### src/rtl/instr_loader_pkg.sv
// ============================================================================
//  Module      : instr_loader_pkg
//  Description : Shared types and opcode constants for the instruction loader
//                and the control-unit decode.
//  Revision    : 1.0  initial release
// ============================================================================
`default_nettype none

package instr_loader_pkg;

  // Request kind carried on req_kind
  typedef enum logic [1:0] {
    KIND_RTYPE  = 2'b00,
    KIND_LOAD   = 2'b01,
    KIND_STORE  = 2'b10,
    KIND_BRANCH = 2'b11
  } kind_e;

  // RV32I major opcodes, shared with the decoder
  localparam logic [6:0] OPC_RTYPE  = 7'b0110011;
  localparam logic [6:0] OPC_LOAD   = 7'b0000011;
  localparam logic [6:0] OPC_STORE  = 7'b0100011;
  localparam logic [6:0] OPC_BRANCH = 7'b1100011;

  // Loader sequencing states
  typedef enum logic [1:0] {
    ST_IDLE  = 2'd0,
    ST_LOAD  = 2'd1,
    ST_WRITE = 2'd2,
    ST_DONE  = 2'd3
  } state_e;

endpackage

`default_nettype wire

### src/rtl/instr_field_encoder.sv
// ============================================================================
//  Module      : instr_field_encoder
//  Description : Combinational packing of a field-level request into a 32-bit
//                RV32I word. With INSTR_LOADER_CHECK_EN defined, immediates
//                that cannot be represented are flagged as illegal.
//  Revision    : 1.0  initial release
// ============================================================================
`default_nettype none

module instr_field_encoder
  import instr_loader_pkg::*;
(
  input  logic [1:0]  kind,
  input  logic [2:0]  funct3,
  input  logic [6:0]  funct7,
  input  logic [4:0]  rd,
  input  logic [4:0]  rs1,
  input  logic [4:0]  rs2,
  input  logic [12:0] imm,
  output logic [31:0] word,
  output logic        illegal
);

  // Pack fields by kind; fields a kind does not use are simply dropped
  always_comb begin
    word    = 32'd0;
    illegal = 1'b0;
    case (kind_e'(kind))
      KIND_RTYPE:  word = {funct7, rs2, rs1, funct3, rd, OPC_RTYPE};
      KIND_LOAD:   word = {imm[11:0], rs1, funct3, rd, OPC_LOAD};
      KIND_STORE:  word = {imm[11:5], rs2, rs1, funct3, imm[4:0], OPC_STORE};
      KIND_BRANCH: word = {imm[12], imm[10:5], rs2, rs1, funct3,
                           imm[4:1], imm[11], OPC_BRANCH};
    endcase
`ifdef INSTR_LOADER_CHECK_EN
    // LW/SW carry a 12-bit signed immediate: bit 12 must be a sign copy.
    // Branch offsets are halfword aligned: bit 0 must be clear.
    case (kind_e'(kind))
      KIND_LOAD, KIND_STORE: illegal = (imm[12] != imm[11]);
      KIND_BRANCH:           illegal = imm[0];
      default:               illegal = 1'b0;
    endcase
`endif
  end

endmodule

`default_nettype wire

### src/rtl/instr_loader.sv
// ============================================================================
//  Module      : instr_loader
//  Description : Accepts instruction requests over valid/ready, encodes them
//                and writes them to consecutive instruction-memory words.
//                Optional macro: INSTR_LOADER_CHECK_EN (illegal-field check).
//  Revision    : 1.0  initial release
// ============================================================================
`default_nettype none

module instr_loader
  import instr_loader_pkg::*;
#(
  parameter int          ADDR_W    = 8,
  parameter int unsigned BASE_ADDR = 0
) (
  input  logic              clk,
  input  logic              rst,
  input  logic              start,
  input  logic              req_valid,
  output logic              req_ready,
  input  logic [1:0]        req_kind,
  input  logic [2:0]        req_funct3,
  input  logic [6:0]        req_funct7,
  input  logic [4:0]        req_rd,
  input  logic [4:0]        req_rs1,
  input  logic [4:0]        req_rs2,
  input  logic [12:0]       req_imm,
  input  logic              req_last,
  output logic              imem_we,
  output logic [ADDR_W-1:0] imem_addr,
  output logic [31:0]       imem_wdata,
  output logic              busy,
  output logic              done,
  output logic              full,
  output logic [ADDR_W:0]   count,
  output logic              err
);

  localparam logic [ADDR_W-1:0] BASE      = ADDR_W'(BASE_ADDR);
  localparam logic [ADDR_W-1:0] LAST_ADDR = '1;

  state_e            state, state_nx;
  logic [ADDR_W-1:0] ptr_q;
  logic [ADDR_W:0]   count_q;
  logic [31:0]       word_q;
  logic              last_q;
  logic              illegal_q;
  logic              full_q;
  logic              err_q;
  logic [31:0]       enc_word;
  logic              enc_illegal;

  instr_field_encoder u_enc (
    .kind    (req_kind),
    .funct3  (req_funct3),
    .funct7  (req_funct7),
    .rd      (req_rd),
    .rs1     (req_rs1),
    .rs2     (req_rs2),
    .imm     (req_imm),
    .word    (enc_word),
    .illegal (enc_illegal)
  );

  // State register
  always_ff @(posedge clk) begin
    if (rst) state <= ST_IDLE;
    else     state <= state_nx;
  end

  // Next-state logic; an illegal request never touches memory so it cannot
  // fill the last word
  always_comb begin
    state_nx = state;
    case (state)
      ST_IDLE:  if (start) state_nx = ST_LOAD;
      ST_LOAD:  if (req_valid) state_nx = ST_WRITE;
      ST_WRITE: begin
        if (last_q || (!illegal_q && (ptr_q == LAST_ADDR))) state_nx = ST_DONE;
        else                                                 state_nx = ST_LOAD;
      end
      ST_DONE:  state_nx = ST_IDLE;
    endcase
  end

  // Pointer, count, captured word and sticky flags
  always_ff @(posedge clk) begin
    if (rst) begin
      ptr_q     <= BASE;
      count_q   <= '0;
      word_q    <= '0;
      last_q    <= 1'b0;
      illegal_q <= 1'b0;
      full_q    <= 1'b0;
      err_q     <= 1'b0;
    end else begin
      case (state)
        ST_IDLE: begin
          if (start) begin
            ptr_q   <= BASE;
            count_q <= '0;
            full_q  <= 1'b0;
            err_q   <= 1'b0;
          end
        end
        ST_LOAD: begin
          if (req_valid) begin
            word_q    <= enc_word;
            last_q    <= req_last;
            illegal_q <= enc_illegal;
          end
        end
        ST_WRITE: begin
          if (illegal_q) begin
            err_q <= 1'b1;
          end else begin
            count_q <= count_q + (ADDR_W+1)'(1);
            // The pointer parks on the last word instead of wrapping
            if (ptr_q == LAST_ADDR) begin
              if (!last_q) full_q <= 1'b1;
            end else begin
              ptr_q <= ptr_q + ADDR_W'(1);
            end
          end
        end
        default: ;
      endcase
    end
  end

  assign req_ready  = (state == ST_LOAD);
  assign imem_we    = (state == ST_WRITE) && !illegal_q;
  assign imem_addr  = ptr_q;
  assign imem_wdata = word_q;
  assign busy       = (state != ST_IDLE);
  assign done       = (state == ST_DONE);
  assign full       = full_q;
  assign count      = count_q;
  assign err        = err_q;

endmodule

`default_nettype wire
### config.mk
export PLATFORM = ihp-sg13g2
export DESIGN_NAME = instr_loader
export DESIGN_NICKNAME = d
export VERILOG_FILES = /design/src/rtl/instr_loader_pkg.sv /design/src/rtl/instr_field_encoder.sv /design/src/rtl/instr_loader.sv
export SDC_FILE = /design/constraint.sdc
export NUM_CORES = 1
export LEC_CHECK = 0
export BUFFER_PORTS_ARGS = -buffer_cell sg13g2_buf_2
export CAP_MARGIN = 10
export CORE_ASPECT_RATIO = 2
export CORE_UTILIZATION = 55
export CTS_CLUSTER_DIAMETER = 200
export DETAILED_ROUTE_END_ITERATION = 8
export PLACE_DENSITY = 0.83
export SLEW_MARGIN = 20
export SYNTH_ARGS = -nofsm -noshare
export SYNTH_HDL_FRONTEND = slang
export SYNTH_SLANG_ARGS = --single-unit
### constraint.sdc
create_clock -name clk -period 1.6 [get_ports clk]
set_clock_uncertainty 0.1 [all_clocks]
set_input_delay 0.16 -clock clk [delete_from_list [all_inputs] [get_ports clk]]
set_output_delay 0.16 -clock clk [all_outputs]
set_load 0.005 [all_outputs]
# Word-level counts from Yosys, hierarchy flattened
# Index checks and enable logic that the tools add are counted.
dict set report totals {
  input_bits 45
  wordCells 48
  reg_bits 54
}
dict set report op_classes {
  bitwise_logic 1
  n_reduce_logical 11
  addsub 2
  eq_ne 12
  muxes 15
}
# operator count
set ops {}
lappend ops {{one-hot mux 32 bit (4 select lines)} 1}
lappend ops {{one-hot mux 9 bit (2 select lines)} 1}
lappend ops {{two-way mux 8 bit} 2}
lappend ops {{one-hot mux 8 bit (2 select lines)} 1}
lappend ops {{inequality test 2 bit, second input constant} 5}
lappend ops {{adder 9 x 1 -> 9 bit, second input constant} 1}
lappend ops {{two-way mux 9 bit} 1}
lappend ops {{adder 8 x 1 -> 8 bit, second input constant} 1}
lappend ops {{equality test 2 bit, second input constant} 4}
lappend ops {{equality test 8 bit, second input constant} 1}
lappend ops {{one-hot mux 2 bit (4 select lines)} 1}
lappend ops {{two-way mux 2 bit} 3}
lappend ops {{AND reduction 2 bit} 3}
lappend ops {{AND reduction 3 bit} 2}
lappend ops {{equality test 2 x 1 -> 1 bit, second input constant} 2}
lappend ops {{zero test 2 bit} 2}
lappend ops {{two-way mux 1 bit} 4}
lappend ops {{AND reduction 4 bit} 1}
lappend ops {{nonzero test 2 bit} 2}
lappend ops {{one-hot mux 1 bit (2 select lines)} 1}
lappend ops {{logical OR 1 bit} 1}
lappend ops {{NOT 1 bit} 1}

# Depth between registers and ports, before layout
# Gate-level depths: netlist of the first run.
dict set report logic_depth {
  ltp_word 4
  ltp_mapped 6
  depth_no_buf 5
}

# Modules after synthesis
# Synthesis of the first run repeated with hierarchy kept, for this count alone.
dict set report unflattened {
  hier_cells 328
  hier_area_um2 5419.5
}
# mod seq_area_each_um2 n_inst cells_per_inst area_each_um2
set modules_own_cells {}
lappend modules_own_cells {instr_loader 2694.4 1 288 4851.6}
lappend modules_own_cells {instr_field_encoder 0.0 1 40 567.9}

# Least setup slack after synthesis of the first run
# No wires, ideal clock.
dict set report synth_path {
  path_type {reg-to-reg}
  start {register state[1]}
  end {register ptr_q[3] (netlist: imem_addr[3])}
  stages_incl_launch_ff 6
  arrival_time_ns 0.757
  slack_ns 0.617
  period_less_slack_ns 0.983
  required_ns 1.373
  path_buffers 1
  path_cell_list {dfrbpq_1 nor2_1 a21oi_2 buf_4 a221oi_1 a21oi_1}
}
dict set report synth_between {
  elab_chain_cells 3
  word_cells_on_any_way 7
  cone_classes {eq/ne (3); mux (1); reduce/logical (3)}
}
# item line_no
set synth_lines {}
lappend synth_lines {{from (decl)} instr_loader.sv:42} ;# state_e state, state_nx;
lappend synth_lines {{from (signal assigned)} instr_loader.sv:68} ;# else state <= state_nx;
lappend synth_lines {{equality test 2 bit or zero test 2 bit (tied branches)} instr_loader.sv:97} ;# case (state)
lappend synth_lines {{inequality test 2 bit (no source line) or nonzero test 2 bit (tied branches)} --}
lappend synth_lines {{AND reduction 3 bit (no source line)} --}
lappend synth_lines {{to (signal assigned)} instr_loader.sv:122} ;# ptr_q <= ptr_q + ADDR_W'(1);
lappend synth_lines {{to (decl)} instr_loader.sv:43} ;# logic [ADDR_W-1:0] ptr_q;
# Parallel ways exist; a longest one is shown, timed or not.
# A chain may end at the register's enable or synchronous reset.

# Worst setup path after layout of the first run
dict set report layout_path {
  start {register state[1]}
  end {output port imem_we}
}
dict set report layout_between {
  elab_chain_cells 1
}
# item line_no
set layout_lines {}
lappend layout_lines {{equality test 2 bit} instr_loader.sv:132} ;# assign imem_we = (state == ST_WRITE) && !illegal_q;
lappend layout_lines {{to (decl)} instr_loader.sv:29} ;# output logic imem_we,
# No other way between the ends.

==> flow_summary.yaml, run 1 <==
outcome:
  status: "completed"
sta:
  relSlewSlack_pct: 87.3
  tightest_slew_ns: 0.319
  setup_viol: 0
  min_period_ns: 1.35
  rsz0062_at_grt: "no"
  setup_ws_ns: 0.253
  fanout_violations: 0
  fmaxAchievable_mhz: 742
  finalMaxSlewViolations: 0
  period_share_pct: 84.2
  finalHoldViolCount: 0
  setup_tns_ns: 0
critical_path:
  worstPathMaxFanout: 8
  critPathMaxStageDelay_ns: 0.29
  cp_slowest_cell: "dfrbpq_1"
  start_kind: "flip-flop"
  path_delay_family: "buffers and inverters"
  crit_type: "reg2out"
  end_kind: "primary output"
  required_ns: 1.34
  cp_cell_sequence: "nand2b_2 -> inv_2 -> buf_1 -> buf_2"
  arrival_ns: 1.09
  path_buf_inv: 3
die:
  tap_cells: 0
  rows: 34
  start_util_pct: 56.8
  io_pins: 100
  die_area_mm2: 0.0169
  fp.dieH_um: 167
  coreArea_mm2: 0.00845
  die_w_um: 101
final_layout:
  final_common_cell: "buf_2"
  antenna_cells: 0
  final_cells: 465
  drive_above_1_share_pct: 24.3
  finalNetCount: 506
  areaGrowthSynthToFinish_pct: 31.0
  post-route-util_pct: 74.5
  nFillCells: 417
  final_cell_mix: "97 x buf_2, 50 x dfrbpq_1, 50 x tiehi"
clock_network:
  clkTransAtPathRegs_ns: 0.05
  cts_buffers: 9
  clkSinkCount: 50
  htree_levels: 3
  clk_path_buf_depth: 2
  cts_root_buffer: "buf_4"
  clkLatencyLatePin_ns: 0.23
  cts_tree: "done"
global_route:
  antenna_found_initial: 0
  grt_pass1_wl_um: 17000
  grt_start_max_net_pins: 9
  grt_pass1_vias: 2590
  overflow: 0
  grtUsageTotal_pct: 9.05
placed_design:
  pre_cts_slack_ns: 0.327
  finalWeightedCongestion: 0.585
  dpl.cell_count: 441
  numPortBuffers: 96
  place_hpwl_um: 8620
run:
  cap_violations: 0
logic_synthesis:
  yosys.area_share.simple_pct: 23.2
  synth_xor_area_share_pct: 0.302
  synth-compound-area-share_pct: 10.9
  syn_area_mm2: 0.00480
  yosysWarnings: 1
  synth.distinct_cells: 34
  syn_avg_cell_area_um2: 16.4
  synthCells: 293
  ys_seq_area_share_pct: 51.0
  dominantRegCellSynth: "dfrbpq_1"
  synth-seq-cells: 50
  yosys-mux-area-fraction_pct: 8.69
  synth_comb_area_leader: "simple AND/OR/NAND/NOR gates"
power:
  p_leak_uw: 0.163
  ir_worst_vdd_mv: 2.97
  p_per_area_mw_per_mm2: 398
route:
  drt_pre_antenna_iters: 4
  vias: 2524
  post-route-drc-count: 0
  ant_nets: 0
  wirelength_um: 10600
  drtIter0Drc: 178
  wl_per_cell_um: 22.8
  drt-vias-per-instance: 5.43
hold_path:
  hp-class: "in2reg"
## worst register-to-register path: cells and delay by family (launching register included)
kind / cells / stage delay, ns
and+or+nand+nor: 3 / 0.44
DFF: 1 / 0.25
buffers and inverters: 2 / 0.32
AOI/OAI and AO/OA: 1 / 0.07
## registers in the layout, summed over array words and instances, names as in the netlist
name / count
imem_addr: 8
full: 1
last_q: 1
count: 9
imem_wdata: 29
state: 2
## worst paths after layout
kind	from	endpoint	slack (ns)	depth (start not counted)
worst max-delay path	state[1]$_SDFFE_PP0P_	imem_we	0.25	4
worst min-delay path	req_rs1[3]	imem_wdata[18]$_SDFFE_PP0P_	0.01	3
worst max register to register	state[0]$_SDFFE_PP0P_	imem_wdata[15]$_SDFFE_PP0P_	0.28	6
worst min register to register	full$_SDFFE_PP0P_	full$_SDFFE_PP0P_	0.20	2
## synthesized netlist by cell type, types with 4 or more instances
master / instances / area [um^2]
inv_1: 8 / 43.5
nor2_1: 45 / 327
nand2_1: 33 / 240
a22oi_1: 4 / 43.4
a21oi_1: 36 / 327
o21ai_1: 12 / 109
nand4_1: 7 / 76.2
buf_1: 13 / 94.3
mux2_1: 23 / 417
dfrbpq_1: 50 / 2450
nor3_1: 17 / 154
nand3_1: 5 / 45.4
and2_1: 4 / 36.3
nand2b_1: 5 / 45.4
## cell families (layout without fill, tap and decap cells)
| logic type | Yosys count | in the layout |
|---|---|---|
| compound gates | 55 | 55 |
| flops | 50 | 50 |
| buf+inv | 30 | 151 |
| simple gates | 132 | 132 |
| other cells | 2 | 53 |
| xor+xnor | 1 | 1 |
| mux | 23 | 23 |
## cell type report
cell class	instances	area, um^2	share of cell area, %
Clock inverter	6	32.7	0.519
Sequential cell	50	2450	38.9
Clock buffer	9	131	2.07
Timing Repair Buffer	127	1180	18.7
Tie cell	53	385	6.11
Multi-Input combinational cell	211	2070	32.9
Inverter	9	50.8	0.807
## stage by stage
step                      power (uW)  instance area [um^2]  hold slack [ns]
after floorplan                 1920                  5170            0.166
after global placement          2010                  5990            0.178
after detailed placement        2010                  5990            0.186
after CTS                       2510                  6260         0.000722
after global routing            2590                  6300          0.00326
final                           2500                  6300           0.0123
## routing by layer
| layer | vias to the layer above | wire length [um] | global-route usage, % |
|---|---|---|---|
| Metal1 | 1325 | - | - |
| Metal2 | 1126 | 6250 | 27.1 |
| Metal3 | 73 | 3900 | 11.0 |
| Metal4 | 0 | 470 | 0.461 |
| Metal5 | - | 0 | 0 |
## report_power, final
group          total (uW)  switching, uW  internal, uW
Clock                 498            279           219
Combinational         250            125           125
Sequential           1760           16.6          1740
## repair_timing
| action | CTS | global route |
|---|---|---|
| gates resized for setup | 0 | 0 |
| setup buffers | 0 | 0 |
| endpoints found under the hold margin | 7 | 2 |
| hold buffers | 7 | 2 |
(Power assumes the default switching activity.)
==> inputs of run 2 (changes only) <==
- ABC_AREA: unset -> 1
- CORE_UTILIZATION: 55 -> 50
- PLACE_DENSITY: 0.83 -> 0.77
- clock period: 1.6 -> 1.3 ns (I/O delays scaled with it)
==> run 2 against run 1 <==
Clock-buffer cell count did not move; routed wire length rose by 2.3%; worst setup slack worse by 0.15 ns; final cell count grew 5.4%; worst hold slack lost 0.0023 ns; global-route usage decreased by 0.18 points; sequential power rose by 27%; via count grew 0.48%; critical path type is now reg2reg; largest cell class unchanged; highest routed layer unchanged.
==> flow_summary.yaml, run 2 <==
final_layout:
  post-route-util_pct: 74.9
  finalNetCount: 531
  final_cell_mix: "101 x buf_2, 66 x a21oi_1, 50 x tiehi"
  final_common_cell: "buf_2"
  largest_register_ffs: 29
  areaGrowthSynthToFinish_pct: 42.8
  antenna_cells: 0
  drive_above_1_share_pct: 25.5
clock_network:
  cts_buffers: 9
  clkTransAtPathRegs_ns: 0.05
  clkSinkCount: 50
  clkLatencyLatePin_ns: 0.23
  cts_root_buffer: "buf_4"
  htree_levels: 3
  clk_path_buf_depth: 2
  cts_tree: "done"
outcome:
  status: "completed"
sta:
  rsz0062_at_grt: "no"
  setup_viol: 0
  whs_ns: 0.0101
  period_share_pct: 92.0
  finalHoldViolCount: 0
  setup_ws_ns: 0.104
  setup_tns_ns: 0
  min_period_ns: 1.20
  tightest_slew_ns: 0.225
  fanout_violations: 0
  finalMaxSlewViolations: 0
  fmaxAchievable_mhz: 836
  relSlewSlack_pct: 91.0
critical_path:
  crit_type: "reg2reg"
  rr_endpoint: "count[6]$_SDFFE_PP0P_"
  r2r_slack_ns: 0.10
  start_kind: "flip-flop"
  worstPathMaxFanout: 8
  rr_startpoint: "state[0]$_SDFFE_PP0P_"
  end_kind: "flip-flop"
  cp_cell_sequence: "inv_1 -> nor2_2 -> nand2b_1 -> o21ai_1 -> nor2_2 -> inv_1 -> a21oi_1 -> nor3_1"
  required_ns: 1.29
  cp_slowest_cell: "dfrbpq_1"
  arrival_ns: 1.19
  r2r_cells: 8
  critPathMaxStageDelay_ns: 0.23
route:
  wirelength_um: 10900
  top_layer_used: "Metal4"
  vias: 2536
  wl_metal3_um: 3870
  drt-vias-per-instance: 5.18
  ant_nets: 0
  wl_per_cell_um: 22.2
  post-route-drc-count: 0
  route.metal4.wl_um: 589
  route.layer.metal2.wl_um: 6410
  drt_pre_antenna_iters: 5
  drtIter0Drc: 177
logic_synthesis:
  synth_area_leaders: "dfrbpq_1 55%, a21oi_1 13%, o21ai_1 6.7%"
  dominantRegCellSynth: "dfrbpq_1"
  ys_seq_area_share_pct: 54.9
  synthTopCellsByCount: "66 x a21oi_1, 50 x dfrbpq_1, 33 x o21ai_1"
  synth.top_cell.area_share_pct: 54.9
  synth_top_cell_by_area: "dfrbpq_1"
  syn_avg_cell_area_um2: 15.3
  synth-seq-cells: 50
  syn_area_mm2: 0.00447
  yosysMostFrequentCell: "a21oi_1"
  synth.distinct_cells: 25
  yosysWarnings: 1
  synthCells: 291
global_route:
  grt_start_max_net_pins: 9
  grt_pass1_wl_um: 16600
  grtUsageTotal_pct: 8.87
  overflow: 0
  grt_pass1_vias: 2552
  antenna_found_initial: 0
hold_path:
  hold_depth: 3
  min_to: "imem_wdata[28]$_SDFFE_PP0P_"
  hp-class: "in2reg"
  hold_start: "req_imm[8]"
die:
  fp.dieH_um: 169
  rows: 34
  die_w_um: 102
  io_pins: 100
  die_area_mm2: 0.0172
  tap_cells: 0
  start_util_pct: 52.5
  coreArea_mm2: 0.00851
placed_design:
  place_hpwl_um: 8450
  finalWeightedCongestion: 0.556
  numPortBuffers: 96
  pre_cts_slack_ns: 0.0640
power:
  p_per_area_mw_per_mm2: 511
  p_leak_uw: 0.168
  ir_worst_vdd_mv: 5.28
run:
  cap_violations: 0
==> run 2: cell families (layout without fill, tap and decap cells) <==
family | after synthesis | in the layout | synth area share [%]
AND/OR/NAND/NOR | 89 | 89 | 17.2
other | 2 | 53 | 0.325
buffers and inverters | 48 | 196 | 6.66
flip-flops | 50 | 50 | 54.9
AO/OA/AOI/OAI | 102 | 102 | 20.9
==> run 2: through the flow <==
step / std cells / power, uW / instance area [um^2]
3_5_place_dp: 452 / 2630 / 5830
6_report: 490 / 3260 / 6380
2_1_floorplan: 342 / 2440 / 4840
5_1_grt: 490 / 3390 / 6380
3_3_place_gp: 451 / 2630 / 5830
4_1_cts: 485 / 3260 / 6290
==> run 2: area by class of cell <==
type	count	area, um^2
Sequential cell	50	2450
Fill cell	405	2140
Multi-Input combinational cell	191	1710
Timing Repair Buffer	150	1500
Tie cell	53	385
Inverter	31	171
Clock buffer	9	131
Clock inverter	6	32.7
==> run 2: worst max path at each step <==
stage / start / end
6_report: state[0]$_SDFFE_PP0P_ / count[6]$_SDFFE_PP0P_
2_1_floorplan: imem_addr[1]$_SDFFE_PP0P_ / imem_addr[0]$_SDFFE_PP0P_
3_5_place_dp: state[0]$_SDFFE_PP0P_ / imem_wdata[30]$_SDFFE_PP0P_
4_1_cts: state[0]$_SDFFE_PP0P_ / imem_wdata[6]$_SDFFE_PP0P_
3_3_place_gp: count[0]$_SDFFE_PP0P_ / count[8]$_SDFFE_PP0P_
5_1_grt: state[0]$_SDFFE_PP0P_ / count[6]$_SDFFE_PP0P_
==> run 2: where the power goes <==
part / total (uW) / internal [uW] / switching (uW)
Clock: 604 / 269 / 335
Sequential: 2230 / 2200 / 35.7
Combinational: 420 / 196 / 224
==> run 2: metal layers <==
| metal | global-route usage, % | vias to the layer above |
|---|---|---|
| Metal1 | - | 1357 |
| Metal3 | 11.0 | 100 |
| Metal5 | 0 | - |
| Metal2 | 26.0 | 1079 |
| Metal4 | 0.773 | 0 |
==> run 2: worst max-delay path, delay by kind of cell (launching register included) <==
family          cells  cell delay (ns)
compound gates      2             0.14
buf+inv             2             0.19
simple gates        4             0.41
flops               1             0.23
==> run 2: timing repair <==
action,CTS,global route
resized for setup,0,5
setup endpoints to repair,0,13
setup buffers,0,1
hold buffers,18,4
endpoints found under the hold margin,17,4
==> inputs of run 3 (changes only) <==
- ABC_AREA: 1 -> unset
- PLACE_DENSITY: 0.77 -> 0.74
- SYNTH_HIERARCHICAL: unset -> 1
==> run 3 against run 2 <==
Worst hold slack improved by 0.011 ns; sequential power increased by 6%; die area increased by 15%; non-clock buffer count decreased by 13; critical path depth decreased by 4; maximum frequency increased by 0.62%; final cell count increased by 2.9%; total power increased by 9.5%; via count increased by 6.3%; combinational power decreased by 27%; largest power group unchanged; synthesized area increased by 21%; clock-buffer cell count unchanged.
==> flow_summary.yaml, run 3 <==
outcome:
  status: "completed"
route:
  drt-vias-per-instance: 5.35
  post-route-drc-count: 0
  ant_nets: 0
  vias: 2697
  drt_pre_antenna_iters: 4
  wirelength_um: 11400
  wl_per_cell_um: 22.7
  drtIter0Drc: 164
sta:
  relSlewSlack_pct: 90.4
  finalMaxSlewViolations: 0
  setup_tns_ns: 0
  finalHoldViolCount: 0
  rsz0062_at_grt: "no"
  fanout_violations: 0
  period_share_pct: 91.4
  setup_viol: 0
  tightest_slew_ns: 0.242
  min_period_ns: 1.19
  fmaxAchievable_mhz: 841
  whs_ns: 0.0215
die:
  fp.dieH_um: 182
  rows: 38
  die_area_mm2: 0.0198
  io_pins: 100
  coreArea_mm2: 0.0105
  die_w_um: 109
  tap_cells: 0
  start_util_pct: 51.7
clock_network:
  cts_root_buffer: "buf_8"
  htree_levels: 3
  cts_tree: "done"
  clk_path_buf_depth: 2
  hold_buffers: 0
  clkLatencyLatePin_ns: 0.18
  clkTransAtPathRegs_ns: 0.03
  clkSinkCount: 55
  cts_buffers: 9
final_layout:
  final_common_cell: "buf_2"
  drive_above_1_share_pct: 25.6
  post-route-util_pct: 66.0
  areaGrowthSynthToFinish_pct: 27.6
  finalNetCount: 550
  largest_register_ffs: 32
  final_cells: 504
  final_cell_mix: "102 x buf_2, 73 x nand2_1, 57 x tiehi"
  antenna_cells: 0
critical_path:
  worstPathMaxFanout: 8
  critPathMaxStageDelay_ns: 0.22
  rr_startpoint: "state[1]$_SDFFE_PP0P_"
  cp_cell_sequence: "nand2b_2 -> a21o_2 -> nor4_1 -> mux2_1"
  arrival_ns: 1.15
  start_kind: "flip-flop"
  cp_slowest_cell: "dfrbpq_2"
  crit_type: "reg2reg"
  path_delay_family: "simple AND/OR/NAND/NOR gates"
  crit_path_start: "state[1]$_SDFFE_PP0P_"
  end_kind: "flip-flop"
  required_ns: 1.26
  path_buf_inv: 0
logic_synthesis:
  synth_area_leaders: "dfrbpq_1 50%, nand2_1 9.8%, a21oi_1 7.5%"
  synthTopCellsByCount: "73 x nand2_1, 55 x dfrbpq_1, 45 x a21oi_1"
  synth.top_cell.area_share_pct: 49.7
  dominantRegCellSynth: "dfrbpq_1"
  ys_seq_area_share_pct: 49.7
  syn_area_mm2: 0.00542
  synth_top_cell_by_area: "dfrbpq_1"
  yosysMostFrequentCell: "nand2_1"
  synth-seq-cells: 55
  synth.distinct_cells: 35
  syn_avg_cell_area_um2: 16.5
  yosysWarnings: 4
  synthCells: 328
global_route:
  grtUsageTotal_pct: 8.31
  grt_pass1_vias: 2655
  grt_pass1_wl_um: 18000
  overflow: 0
  grt_start_max_net_pins: 9
  antenna_found_initial: 0
placed_design:
  place_hpwl_um: 9480
  dpl.cell_count: 494
  numPortBuffers: 99
  finalWeightedCongestion: 0.540
hold_path:
  hp-class: "in2reg"
  hold_start: "req_funct3[1]"
power:
  p_leak_uw: 0.258
  p_per_area_mw_per_mm2: 516
  ir_worst_vdd_mv: 3.04
run:
  cap_violations: 0
==> run 3: changes by cell type after synthesis, sizes merged, moves of 4 or more <==
cell,delta
a21oi,-21
and2,+7
buf,+11
dfrbpq,+5
inv,-18
mux2,+26
nand2,+42
nand3,-11
nand3b,+6
nand4,+4
nor2b,-7
o21ai,-22
==> run 3: cells by family after synthesis <==
kind of cell / Yosys count / share of synthesized area (%)
simple gates: 140 / 22.4
flops: 55 / 49.7
other cells: 3 / 0.402
buf+inv: 41 / 7.53
compound gates: 62 / 10.7
mux: 26 / 8.94
xor+xnor: 1 / 0.268
==> run 3: through the flow <==
step | worst slack (ns) | instance area [um^2] | power (uW)
floorplan | 0.196 | 5830 | 2580
global placement | 0.111 | 6690 | 2680
detailed placement | 0.0803 | 6690 | 2690
CTS | 0.0519 | 6910 | 3590
global route | 0.0546 | 6910 | 3690
finish | 0.111 | 6910 | 3570
==> run 3: layout make-up <==
type	count	area (um^2)
Fill cell	543	3570
Sequential cell	55	2700
Multi-Input combinational cell	229	2300
Timing Repair Buffer	137	1200
Tie cell	60	435
Clock buffer	9	212
Inverter	13	70.8
Clock inverter	1	5.44
==> run 3: where the power goes <==
part           internal [uW]  total [uW]  switching (uW)
Sequential              2350        2360            16.4
Clock                    512         897             385
Combinational            146         305             160
==> run 3: routing by layer <==
layer	track usage (%)	wire length, um
Metal4	0.218	516
Metal3	9.95	3990
Metal5	0	18
Metal2	25.2	6910
==> run 3: worst register-to-register path, delay by kind of cell, from the launching register on <==
kind             cells  stage delay (ns)
multiplexers         1             0.20
AO/OA/AOI/OAI        1             0.21
AND/OR/NAND/NOR      2             0.34
flip-flops           1             0.22
==> run 3: final timing paths <==
| kind | endpoint | cells after the start | slack [ns] |
|---|---|---|---|
| setup / recovery | count[8]$_SDFFE_PP0P_ | 4 | 0.11 |
| hold / removal | imem_wdata[13]$_SDFFE_PP0P_ | 3 | 0.02 |
| setup reg to reg | count[8]$_SDFFE_PP0P_ | 4 | 0.11 |
| hold reg to reg | imem_wdata[27]$_SDFFE_PP0P_ | 2 | 0.20 |
==> run 3: timing repair <==
action,in CTS,in global routing
setup buffers,0,0
resized for setup,0,2
setup endpoints to repair,0,1
endpoints found under the hold margin,0,0
